==> src/rtl/mux_sel_scheduler.sv <==
// Round-robin select sequencer for the downstream 4:1 mux; holds each grant for DWELL cycles.
// Latency: request to grant 1 cycle; back-to-back grants with no idle gap when requests remain.
// Backpressure: none; a grant ends early when its own request drops, en only gates new grants.
//
// Ports:
//   clk        rising-edge clock
//   rst        asynchronous active-high reset
//   en         scheduler enable (gates new grants only)
//   req[3:0]   per-channel request, req[i] -> mux input wi
//   s1, s0     mux select pair (held while idle so the mux output stays stable)
//   gnt[3:0]   one-hot grant, zero while not valid
//   valid      grant active, qualifies mux output y
//   done       last cycle of a grant that ran its full dwell
module mux_sel_scheduler #(
    parameter int DWELL = 4,
    parameter int CW    = 8
) (
    input  logic       clk,
    input  logic       rst,
    input  logic       en,
    input  logic [3:0] req,
    output logic       s0,
    output logic       s1,
    output logic [3:0] gnt,
    output logic       valid,
    output logic       done
);

    typedef enum logic {
        IDLE  = 1'b0,
        GRANT = 1'b1
    } state_t;

    state_t        r_state;
    state_t        w_state_nxt;

    logic [1:0]    r_sel;
    logic [1:0]    r_ptr;
    logic [3:0]    r_gnt;
    logic          r_valid;
    logic [CW-1:0] r_cnt;

    logic [1:0]    w_win;
    logic          w_any;
    logic          w_end;
    logic          w_load;

    // Round-robin pick: scanning from the lowest priority (ptr itself) up to
    // ptr+1 lets the last hit be the highest-priority requester.
    always_comb begin
        w_win = r_ptr;
        for (int k = 4; k >= 1; k--) begin
            if (req[r_ptr + 2'(k)]) begin
                w_win = r_ptr + 2'(k);
            end
        end
    end

    assign w_any  = |req;
    // A grant ends either on dwell expiry or when its own request drops.
    assign w_end  = (r_state == GRANT) && ((r_cnt == '0) || !req[r_sel]);
    assign w_load = en && w_any && ((r_state == IDLE) || w_end);

    // State register
    always_ff @(posedge clk or posedge rst) begin
        if (rst) begin
            r_state <= IDLE;
        end else begin
            r_state <= w_state_nxt;
        end
    end

    // Next-state logic
    always_comb begin
        w_state_nxt = r_state;
        case (r_state)
            IDLE: begin
                if (w_load) begin
                    w_state_nxt = GRANT;
                end
            end
            GRANT: begin
                if (w_end) begin
                    w_state_nxt = w_load ? GRANT : IDLE;
                end
            end
            default: w_state_nxt = IDLE;
        endcase
    end

    // Registered grant datapath
    always_ff @(posedge clk or posedge rst) begin
        if (rst) begin
            r_sel   <= 2'd0;
            r_ptr   <= 2'd3;
            r_gnt   <= 4'b0000;
            r_valid <= 1'b0;
            r_cnt   <= '0;
        end else begin
            if (w_load) begin
                r_sel   <= w_win;
                r_ptr   <= w_win;
                r_gnt   <= 4'b0001 << w_win;
                r_valid <= 1'b1;
                r_cnt   <= CW'(DWELL - 1);
            end else if (w_end) begin
                // Select is deliberately left untouched while idle.
                r_valid <= 1'b0;
                r_gnt   <= 4'b0000;
            end else if ((r_state == GRANT) && (r_cnt != '0)) begin
                r_cnt   <= r_cnt - 1'b1;
            end
        end
    end

    // Outputs
    always_comb begin
        s0    = r_sel[0];
        s1    = r_sel[1];
        gnt   = r_gnt;
        valid = r_valid;
        done  = r_valid && (r_cnt == '0);
    end

endmodule
==> config.mk <==
export PLATFORM = ihp-sg13g2
export DESIGN_NAME = mux_sel_scheduler
export DESIGN_NICKNAME = d
export VERILOG_FILES = /design/src/rtl/mux_sel_scheduler.sv
export SDC_FILE = /design/constraint.sdc
export NUM_CORES = 1
export LEC_CHECK = 0
export ABC_AREA = 1
export BUFFER_PORTS_ARGS = -buffer_cell sg13g2_buf_4
export CAP_MARGIN = 20
export CORE_AREA = 24 24 87 90
export DETAILED_ROUTE_END_ITERATION = 6
export DIE_AREA = 0 0 111 114
export PLACE_DENSITY_LB_ADDON = 0.1
export RECOVER_POWER = 25
export SLEW_MARGIN = 15
export SYNTH_ARGS = -nofsm -noshare
export SYNTH_HDL_FRONTEND = slang
export SYNTH_SLANG_ARGS = --single-unit
==> constraint.sdc <==
create_clock -name clk -period 1.1 [get_ports clk]
set_clock_uncertainty 0.1 [all_clocks]
set_input_delay 0.11 -clock clk [delete_from_list [all_inputs] [get_ports clk]]
set_output_delay 0.11 -clock clk [all_outputs]
set_load 0.01 [all_outputs]
Yosys cells after proc, flatten, opt, wreduce, memory -nomap -nowiden. Cells that the tools add are included.

Reductions and logical operators: 14. Shifts and indexed selects: 1. Multiplexer cells: 21. Bitwise gates (word level): 1. Equality and inequality tests: 1. Add/subtract/negate cells: 4. Order comparisons: 4.

Operators by type and width (number): 8-bit two-way mux (3); 2-bit by 3-bit less-than comparator with 1-bit output, second input constant (4); 1-bit binary-select mux with 2-bit select (4); 8-bit logical NOT (1); 1-bit two-way mux (8); 4-bit two-way mux (2); 8-bit nonzero test (1); 8-bit by 1-bit subtractor with 8-bit output, second input constant (1); 2-bit two-way mux (3); 1-bit logical AND (5); 2-bit adder, second input constant (2); 2-bit nonzero test (2); 4-bit OR reduction (1); 1-bit by 2-bit << shifter with 4-bit output, first input constant (1); 2-bit by 1-bit adder with 2-bit output, second input constant (1); 1-bit logical OR (2); 2-bit by 1-bit inequality test with 1-bit output, second input constant (1); 1-bit case mux with 2 select lines (1); 2-bit AND reduction (1); 1-bit logical NOT (1); 1-bit NOT (1).

Register bits: 18. Word-level logic and storage cells: 52.

Depth between registers and ports, before layout. Gate-level depths: netlist of the first run.

Depth after elaboration: 10. Gate-level depth with buffers: 12. Gate-level depth less buffers: 11.

Worst setup path after synthesis of the first run. OpenSTA, ideal clock, no wires.

Path type: register to register. Start: reg r_cnt[0]. End: reg r_gnt[0] (netlist: gnt[0]). Library setup time: 118 ps. Path slack: -7 ps. Required time: 882 ps. Stages on the path, launching flop included: 9. Arrival: 888 ps. Cells stage by stage: dfrbpq_1 nor2_2 nand3_1 nor3_2 nor2_2 nor2b_2 buf_8 nand4_1 nand2_1.

Word-level cells in the longest chain between the ends: 6. Elaborated cells between the ends (all ways): 7. Those cells by class: 1 x mux; 6 x reduce/logical.

RTL lines: start, declared (line 41) `logic [CW-1:0] r_cnt;`; start signal, assigned (line 105) `r_cnt <= CW'(DWELL - 1);`; start signal, assigned (line 111) `r_cnt <= r_cnt - 1'b1;`; 8-bit logical NOT * (line 61) `assign w_end = (r_state == GRANT) && ((r_cnt == '0) || !req[r_sel]);`; 1-bit logical OR * (line 61); 1-bit logical AND * (line 61); 1-bit logical OR (line 62) `assign w_load = en && w_any && ((r_state == IDLE) || w_end);`; 1-bit logical AND (line 62); 4-bit two-way mux or 2-bit nonzero test (tied branches); end signal, assigned (line 103) `r_gnt <= 4'b0001 << w_win;`; end, declared (line 39) `logic [3:0] r_gnt;`.

Every way passes the cells marked *; elsewhere a longest branch is shown, timed or not. A chain may end at the register's enable or synchronous reset.

Worst setup path after layout of the first run.
Start: reg r_cnt[1]. End: reg r_sel[0].

Word-level cells in the longest chain between the ends: 5.

RTL lines: 8-bit logical NOT (line 61); 1-bit logical OR (line 61); 1-bit logical AND (line 61); 1-bit logical OR (line 62); 1-bit logical AND (line 62); end signal, assigned (line 101) `r_sel <= w_win;`; end, declared (line 37) `logic [1:0] r_sel;`.

No other way between the ends.

==> summary.txt, run 1 <==
Status
  – Status: finished with violations
  – Failing checks: setup timing

Floorplan
  – Chip height: roughly 110 microns
  – Die width: between 100 and 150 microns
  – FP Rows: 16
  – Total die area: between 10000 and 15000 sq um
  – Tap Count: 0
  – Core area: 3800 sq um
  – Starting Density: 0.483
  – Ports: 15

Drt
  – Detailed router's first-iteration violation count: 77
  – DRC violations left: 0
  – Antenna Nets Post-Route: 0
  – Drt first pass iters: 4
  – DR vias/cell: approximately 5.5
  – Drt total wl: roughly 3.8 mm
  – Avg WL per Cell: 19.4 microns
  – Vias: approximately 1.1k

STA
  – Max Slew Vio Count: 0
  – Post-route minimum period: between 1 and 1.5 ns
  – Least-Margin Pin Slew: ~0.17 ns
  – Ratio of final minimum period to clock period: 1.17
  – Setup ws final: -0.186 ns
  – Number of max-fanout violations in the final report: 0
  – RSZ-0062 raised after global routing: yes
  – Final hold violation count: 0
  – # setup viols final: 18
  – Fmax: between 700 and 800 MHz
  – Relative slew slack: 0.934

Synthesis
  – Cells after Synth: 130
  – Syn. warnings: 1
  – Syn_nets: between 100 and 150
  – Register area share after synthesis: 0.480
  – Distinct cell type count after synthesis: 22
  – Most common cell in the netlist: nand2_1
  – #FFs+latches synth: 18
  – Synth Flop Type: dfrbpq_1
  – Mapped Area: between 1500 and 2000 sq um
  – Commonest cells in the netlist: 34 x nand2_1, 19 x nor2_1, 18 x dfrbpq_1, 10 x nand3_1, 9 x o21ai_1
  – Post-synth top area cell: dfrbpq_1
  – Top-area cell type share of the netlist area: 0.480
  – Synth top area cells: dfrbpq_1 48%, nand2_1 13%, nor2_1 7.5%
  – Avg Synthesized Cell Area: approximately 14 sq um

Setup path
  – Worst Setup Start Kind: flip-flop
  – CP Capture Type: flip-flop
  – CP arrival: between 1 and 1.5 ns
  – Kind of critical path: flip-flop to flip-flop
  – Critical path peak fanout: 8
  – Data required, critical path: ~1.1 ns

Global route
  – Vias in the first global route: about 1.1k
  – Initial antenna violation count: 0
  – Gr ovfl total: 0
  – Largest net degree at the start of global routing: 9
  – First-pass GRT wire length: 5.85 mm
  – Global-route usage over all layers: 0.0427

Pwr
  – Peak VDD IR: between 9 and 10 mV
  – Leak Pwr: around 0.092 uW
  – Power per cell area: around 1200 nW/um^2

Clock network
  – Worst-path clk slew: about 0.06 ns
  – Clock sink count: 18
  – Clk buf depth: 2
  – Clock Root Buffer: buf_2
  – H-tree depth: 2
  – Worst-Skew Late Latency: 0.19 ns
  – Hold Buf Count CTS: 0
  – Num CTS Buffers: 5
  – TritonCTS clock tree: built

Layout
  – Layout fillers: 196
  – Nets: between 200 and 250
  – Diodes inserted: 0
  – Post-Layout Cell Count: 198
  – Area grow syn2layout: 41.6%
  – Util after Layout: 0.684
  – Layout cell share with drive strength beyond 1: 0.348

Job
  – MaxCap Viol Count: 0

Placement
  – DP HPWL: ~2.6 mm
  – DP Cell Count: 177
  – Port Buffers: 14
  – Placer Congestion: 0.527

Min path
  – Worst min path class: flip-flop to flip-flop
==> worst max-delay path, cell delays in order, from the launching register on <==
cell	delay [ns]
dfrbpq_2	0.20
nor2_2	0.09
nand3_1	0.13
nor3_2	0.14
nor2_2	0.11
nor2b_2	0.09
buf_8	0.11
buf_1	0.07
nand2_1	0.06
o21ai_1	0.05
==> power breakdown <==
part	switching, uW	internal, uW	total [uW]
clock network	145	95.8	241
logic	842	752	1590
registers	131	1220	1360
total	1120	2070	3190
==> kinds of logic after synthesis <==
group / synth area share
AND/OR/NAND/NOR: 0.366
XOR/XNOR: 0.0158
buffers and inverters: 0.0573
AO/OA/AOI/OAI: 0.0809
flip-flops: 0.480
==> cells in the final DEF, fill, tap and decap left out <==
master         count
inv_4              2
dfrbpq_1          14
buf_8              4
buf_1             39
nor2b_2            1
nor3_1             1
nor2b_1            1
o21ai_1            9
nand2b_1           4
nand4_1            2
nor4_1             1
and2_1             3
nor3_2             1
a21oi_2            5
nand2_1           22
nor2_1            11
dlygate4sd2_1      1
buf_4             13
dfrbpq_2           4
xnor2_1            1
inv_1              7
nor2_2            12
a21o_1             1
nand2_2           13
xor2_1             1
a21oi_1            1
nand3_1           10
buf_2             11
inv_2              3
==> layer usage <==
metal / wire [microns] / vias to the layer above / part of all wire / GRT usage
Metal1: - / 568 / - / -
Metal2: 2010 / 489 / 0.52 / 0.103
Metal3: 1720 / 23 / 0.45 / 0.0716
Metal4: 113 / 0 / 0.029 / 0
Metal5: 0 / - / 0 / 0
==> final timing paths <==
kind	from	to	slack [ns]	cells after the start
worst max-delay path	r_cnt[1]	r_sel[0]	-0.19	9
worst min-delay path	r_cnt[7]	r_cnt[7]	0.20	1
worst max register to register	r_cnt[1]	r_sel[0]	-0.19	9
worst min register to register	r_cnt[7]	r_cnt[7]	0.20	1
max in group asynchronous	rst	r_cnt[1]	0.44	3
min in group asynchronous	rst	r_cnt[7]	0.24	2
==> through the flow <==
step	hold slack, ns	setup slack [ns]	area [sq um]	power, uW	TNS [ns]
2_1_floorplan	0.171	-0.000112	1840	2080	-0.000112
3_3_place_gp	0.180	-0.0807	2280	2540	-0.592
3_5_place_dp	0.182	-0.103	2280	2570	-0.939
4_1_cts	0.106	-0.110	2440	2950	-1.35
5_1_grt	0.189	-0.268	2600	3410	-3.84
6_report	0.196	-0.186	2600	3190	-2.07
==> state kept, by name (all words and copies together) (netlist names) <==
register / cells
valid: 1
r_sel: 2
r_ptr: 2
r_state: 1
r_cnt: 8
gnt: 4
==> timing repair <==
item | CTS | global route
endpoints found under the setup margin | 18 | 19
setup buffers | 5 | 11
gates resized for setup | 17 | 26
pin swaps | 5 | 14
==> area by class of cell <==
cell class	instances	area, sq um	share of cell area
Timing Repair Buffer	63	635	0.244
Clock inverter	2	10.9	0.00418
Inverter	10	70.8	0.0272
Clock buffer	5	45.4	0.0174
Sequential cell	18	889	0.342
Multi-Input combinational cell	100	951	0.365
No activity file was read; power rests on OpenSTA's default activity.
==> run 2, diff against run 1 <==
--- a/config.mk
+++ b/config.mk
@@ -5,8 +5,7 @@
 export SDC_FILE = /design/constraint.sdc
 export NUM_CORES = 1
 export LEC_CHECK = 0
-export ABC_AREA = 1
-export BUFFER_PORTS_ARGS = -buffer_cell sg13g2_buf_4
+export BUFFER_PORTS_ARGS = -buffer_cell sg13g2_buf_2
 export CAP_MARGIN = 20
 export CORE_AREA = 24 24 87 90
 export DETAILED_ROUTE_END_ITERATION = 6
==> summary.txt, run 2 <==
Layout
  – Commonest non-fill, non-tap cell in the layout: buf_1
  – Max FFs per register: 8
  – Post-Layout Cell Count: 172
  – Layout cell share with drive strength beyond 1: 0.238
  – Area grow syn2layout: 30.0%
  – Nets: 178
  – Highest-count cells in the layout ignoring fill and taps: 33 x buf_1, 27 x buf_2, 21 x o21ai_1, 16 x dfrbpq_1, 11 x nand2_1
  – Final Instance Area: 2280 sq um
  – Diodes inserted: 0
  – Most flop-heavy register: r_cnt

Clock network
  – Worst-path clk slew: 0.06 ns
  – H-tree depth: 2
  – Worst-Skew Late Latency: 0.19 ns
  – Clk buf depth: 2
  – Num CTS Buffers: 5
  – Clock sink count: 18
  – Clock Root Buffer: buf_2
  – TritonCTS clock tree: built

STA
  – Ratio of final minimum period to clock period: 1.14
  – Least-Margin Pin Slew: 0.237 ns
  – WHS: slightly above 0.07 ns
  – Post-route minimum period: approximately 1.3 ns
  – Final hold violation count: 0
  – Setup TNS: -1.97 ns
  – Number of max-fanout violations in the final report: 0
  – Setup ws final: -0.153 ns
  – Fmax: 798 MHz
  – # setup viols final: 19
  – RSZ-0062 raised after global routing: yes
  – Max Slew Vio Count: 0
  – Relative slew slack: 0.905

Floorplan
  – Ports: 15
  – Tap Count: 0
  – Total die area: between 10000 and 15000 sq um
  – Core area: approximately 3800 sq um
  – Chip height: 114 microns
  – Die width: about 110 microns
  – FP Rows: 16
  – Starting Density: 0.461

Synthesis
  – Syn. warnings: 1
  – Avg Synthesized Cell Area: 15.8 sq um
  – Mapped Area: approximately 1800 sq um
  – Distinct cell type count after synthesis: 24
  – Cells after Synth: 111
  – #FFs+latches synth: 18
  – Post-synth top area cell: dfrbpq_1
  – Synth top area cells: dfrbpq_1 50%, o21ai_1 11%, nand2_1 5.4%
  – Commonest cells in the netlist: 21 x o21ai_1, 18 x dfrbpq_1, 13 x nand2_1, 8 x and2_1, 8 x inv_1
  – Top-area cell type share of the netlist area: 0.503
  – Syn_nets: 118
  – Most common cell in the netlist: o21ai_1
  – Synth Flop Type: dfrbpq_1
  – Register area share after synthesis: 0.503

Drt
  – Drt first pass iters: 4
  – Vias: between 900 and 1k
  – Detailed router's first-iteration violation count: 66
  – Drt total wl: 3.38 mm
  – DR vias/cell: 5.57
  – Antenna Nets Post-Route: 0
  – DRC violations left: 0
  – Avg WL per Cell: about 20 microns

Placement
  – Port Buffers: 14
  – DP Cell Count: roughly 150
  – Placer Congestion: between 0.4 and 0.5
  – Post-DP Area: around 2100 sq um
  – DP HPWL: about 2.6 mm

Global route
  – First-pass GRT wire length: 5.60 mm
  – Largest net degree at the start of global routing: 9
  – Global-route usage over all layers: 0.0408
  – Vias in the first global route: 956
  – Gr ovfl total: 0
  – Initial antenna violation count: 0

Pwr
  – Power per cell area: approximately 1100 nW/um^2
  – Peak VDD IR: 26.3 mV
  – Overall power consumption: 2490 uW
  – Leak Pwr: about 0.11 uW

Setup path
  – Critical path peak fanout: 5
  – Reg2reg setup slack: -0.15 ns
  – Worst Setup Start Kind: flip-flop
  – Kind of critical path: flip-flop to flip-flop
  – CP Capture Type: flip-flop
  – Data required, critical path: about 1.1 ns
  – CP arrival: roughly 1.2 ns

Job
  – MaxCap Viol Count: 0

Status
  – Failing checks: setup timing
  – Status: finished with violations

Min path
  – Worst min path class: input port to async pin
-- run 2: through the flow --
stage | setup WS (ns) | util
after floorplan | -0.116 | -
after global placement | -0.111 | 0.551
after detailed placement | -0.155 | 0.551
after CTS | -0.144 | 0.586
after global routing | -0.270 | 0.600
final | -0.153 | 0.600
-- run 2: final timing paths --
kind / start / endpoint / cells past startpoint
max in group asynchronous: rst / r_cnt[3] / 3
min in group clk: en / r_cnt[7] / 5
hold reg to reg: gnt[1] / gnt[1] / 2
setup / recovery: r_cnt[3] / r_cnt[0] / 7
hold / removal: rst / r_cnt[6] / 2
setup reg to reg: r_cnt[3] / r_cnt[0] / 7
-- run 2: final cells by class --
| type | count | area [sq um] |
|---|---|---|
| fill | 211 | 1520 |
| sequential | 18 | 885 |
| multi-input combinational | 83 | 833 |
| timing repair buffer | 55 | 455 |
| clock buffer | 6 | 52.6 |
| inverter | 8 | 43.5 |
| clock inverter | 2 | 10.9 |
-- run 2: metal layers --
metal / track usage / wire length [microns]
Metal5: 0 / 0
Metal3: 0.0512 / 1160
Metal2: 0.122 / 2100
Metal4: 0 / 128
-- run 2: repair_timing --
item | 4_1_cts | 5_1_grt
endpoints found under the setup margin | 19 | 19
resized for setup | 9 | 3
hold buffers | 0 | 0
pin swaps | 8 | 6
setup buffers | 6 | 4
-- run 2: critical path: stages (launching register included) --
cell	delay (ns)
dfrbpq_1	0.19
or4_1	0.23
nor4_2	0.16
buf_1	0.13
o21ai_1	0.13
buf_1	0.12
nor2_1	0.06
a21oi_1	0.04
-- run 2: cell families (layout without fill, tap and decap cells) --
group                  Yosys count  count (layout)  synth area share
buffers and inverters           10              71            0.0372
and+or+nand+nor                 50              50             0.255
muxes                            4               4            0.0445
AOI/OAI and AO/OA               29              29             0.160
DFF                             18              18             0.503
-- run 2: where the power goes --
group | total (uW) | internal [uW] | switching, uW
combinational | 952 | 476 | 476
clock | 250 | 106 | 144
sequential | 1290 | 1190 | 98.7
==> run 3, diff against run 2 <==
--- a/config.mk
+++ b/config.mk
@@ -16,3 +16,4 @@
 export SYNTH_ARGS = -nofsm -noshare
 export SYNTH_HDL_FRONTEND = slang
 export SYNTH_SLANG_ARGS = --single-unit
+export TNS_END_PERCENT = 30
==> summary.txt, run 3 (synthesis results as in run 2) <==
STA
  – Post-route minimum period: 1.25 ns
  – Relative slew slack: 0.911
  – Final hold violation count: 0
  – RSZ-0062 raised after global routing: yes
  – Fmax: between 800 and 900 MHz
  – Least-Margin Pin Slew: between 0.2 and 0.25 ns
  – # setup viols final: 19
  – Max Slew Vio Count: 0
  – Setup ws final: -0.150 ns
  – Number of max-fanout violations in the final report: 0
  – WHS: roughly 0.067 ns
  – Ratio of final minimum period to clock period: 1.14

Clock network
  – Clock sink count: 18
  – Worst-Skew Late Latency: approximately 0.19 ns
  – Worst-path clk slew: 0.06 ns
  – Clk buf depth: 2
  – Num CTS Buffers: 5
  – Clock Root Buffer: buf_2
  – H-tree depth: 2
  – TritonCTS clock tree: built

Setup path
  – Crit-path cells: or4_1, nor4_2, buf_2, o21ai_1, buf_1, o21ai_1, a21oi_1
  – CP Capture Type: flip-flop
  – CP arrival: ~1.2 ns
  – Data required, critical path: roughly 1.1 ns
  – FF-to-FF Start: r_cnt[1]
  – Critical path peak fanout: 5
  – Critical-path top delay cell: or4_1
  – Most used cell, CP: o21ai_1
  – Crit-path max cell delay: around 0.22 ns
  – Crit path max-delay family: simple AND/OR/NAND/NOR gates
  – FF-to-FF End: r_cnt[1]
  – Reg2reg setup slack: -0.15 ns
  – Reg2reg path depth: 7
  – Kind of critical path: flip-flop to flip-flop
  – Worst Setup Start Kind: flip-flop
  – Buffers & Inverters on Critical Path: 2

Layout
  – Diodes inserted: 0
  – Layout fillers: 221
  – Nets: ~180
  – Register area: between 800 and 900 sq um
  – Layout cell share with drive strength beyond 1: 0.225
  – Max FFs per register: 8
  – Final Instance Area: roughly 2200 sq um
  – Commonest non-fill, non-tap cell in the layout: buf_1
  – Area grow syn2layout: 27.4%
  – Most flop-heavy register: r_cnt
  – Highest-count cells in the layout ignoring fill and taps: 32 x buf_1, 26 x buf_2, 21 x o21ai_1, 15 x dfrbpq_1, 13 x nand2_1
  – Multi-input combinational cell area: 826 sq um

Drt
  – DR vias/cell: ~5.6
  – Routed wl Metal4: ~150 microns
  – Detailed router's first-iteration violation count: 38
  – Vias: ~940
  – Avg WL per Cell: roughly 19 microns
  – Drt first pass iters: 4
  – Antenna Nets Post-Route: 0
  – Drt total wl: approximately 3.2 mm
  – Metal3 wire length: roughly 1.1 mm
  – WL Metal2: ~2.0 mm
  – DRC violations left: 0

Status
  – Status: finished with violations
  – Failing checks: setup timing

Pwr
  – Power per cell area: 1090 nW/um^2
  – Leak Pwr: roughly 0.11 uW
  – Overall power consumption: 2430 uW
  – Peak VDD IR: between 8 and 9 mV

Floorplan
  – Starting Density: 0.461
  – Die width: about 110 microns
  – FP Rows: 16
  – Tap Count: 0
  – Chip height: 114 microns
  – Core area: around 3800 sq um
  – Ports: 15
  – Total die area: 12700 sq um

Global route
  – Global-route usage over all layers: 0.0377
  – First-pass GRT wire length: around 5.2 mm
  – Gr ovfl total: 0
  – Initial antenna violation count: 0
  – Largest net degree at the start of global routing: 9
  – Vias in the first global route: around 880

Job
  – MaxCap Viol Count: 0

Placement
  – Post-DP Area: between 2000 and 2500 sq um
  – DP HPWL: 2.56 mm
  – Port Buffers: 14
  – Placer Congestion: approximately 0.46

Min path
  – Worst min path class: input port to async pin
run 3: how the worst max path moves through the flow:
stage,start,to,slack (ns),cells past startpoint
6_report,r_cnt[1],r_cnt[1],-0.15,7
5_1_grt,r_cnt[1],r_cnt[1],-0.26,7
4_1_cts,r_cnt[1],r_cnt[1],-0.15,7
3_5_place_dp,r_cnt[3],r_cnt[2],-0.15,6
3_3_place_gp,r_cnt[1],r_cnt[5],-0.09,6
2_1_floorplan,r_cnt[1],gnt[0],-0.12,6
run 3: layout make-up:
cell class / instances / share of cell area
clock buffer: 6 / 0.0235
clock inverter: 2 / 0.00487
inverter: 8 / 0.0195
multi-input combinational: 83 / 0.369
sequential: 18 / 0.397
timing repair buffer: 52 / 0.186
run 3: report_power, final:
group	total (uW)	switching [uW]	internal (uW)
clock	257	151	106
combinational	886	453	432
sequential	1290	99.4	1190
run 3: what timing repair did:
| item | CTS | global route |
|---|---|---|
| gates resized for setup | 5 | 2 |
| setup endpoints to repair | 19 | 19 |
| setup buffers | 4 | 0 |
| pin swaps | 9 | 0 |
| hold buffers | 0 | 0 |
run 3: stage by stage:
step	instances	setup slack (ns)	setup TNS (ns)	util
6_report	169	-0.150	-1.64	0.588
3_3_place_gp	157	-0.0915	-0.744	0.557
4_1_cts	169	-0.147	-1.85	0.587
3_5_place_dp	157	-0.154	-1.51	0.557
2_1_floorplan	111	-0.116	-0.736	-
5_1_grt	169	-0.261	-3.60	0.588
run 3: layer usage:
layer   share of wire  global-route usage  vias up
Metal5              0                   0        -
Metal4          0.046                   0        0
Metal3           0.34              0.0480       32
Metal1              -                   -      507
Metal2           0.61               0.112      402
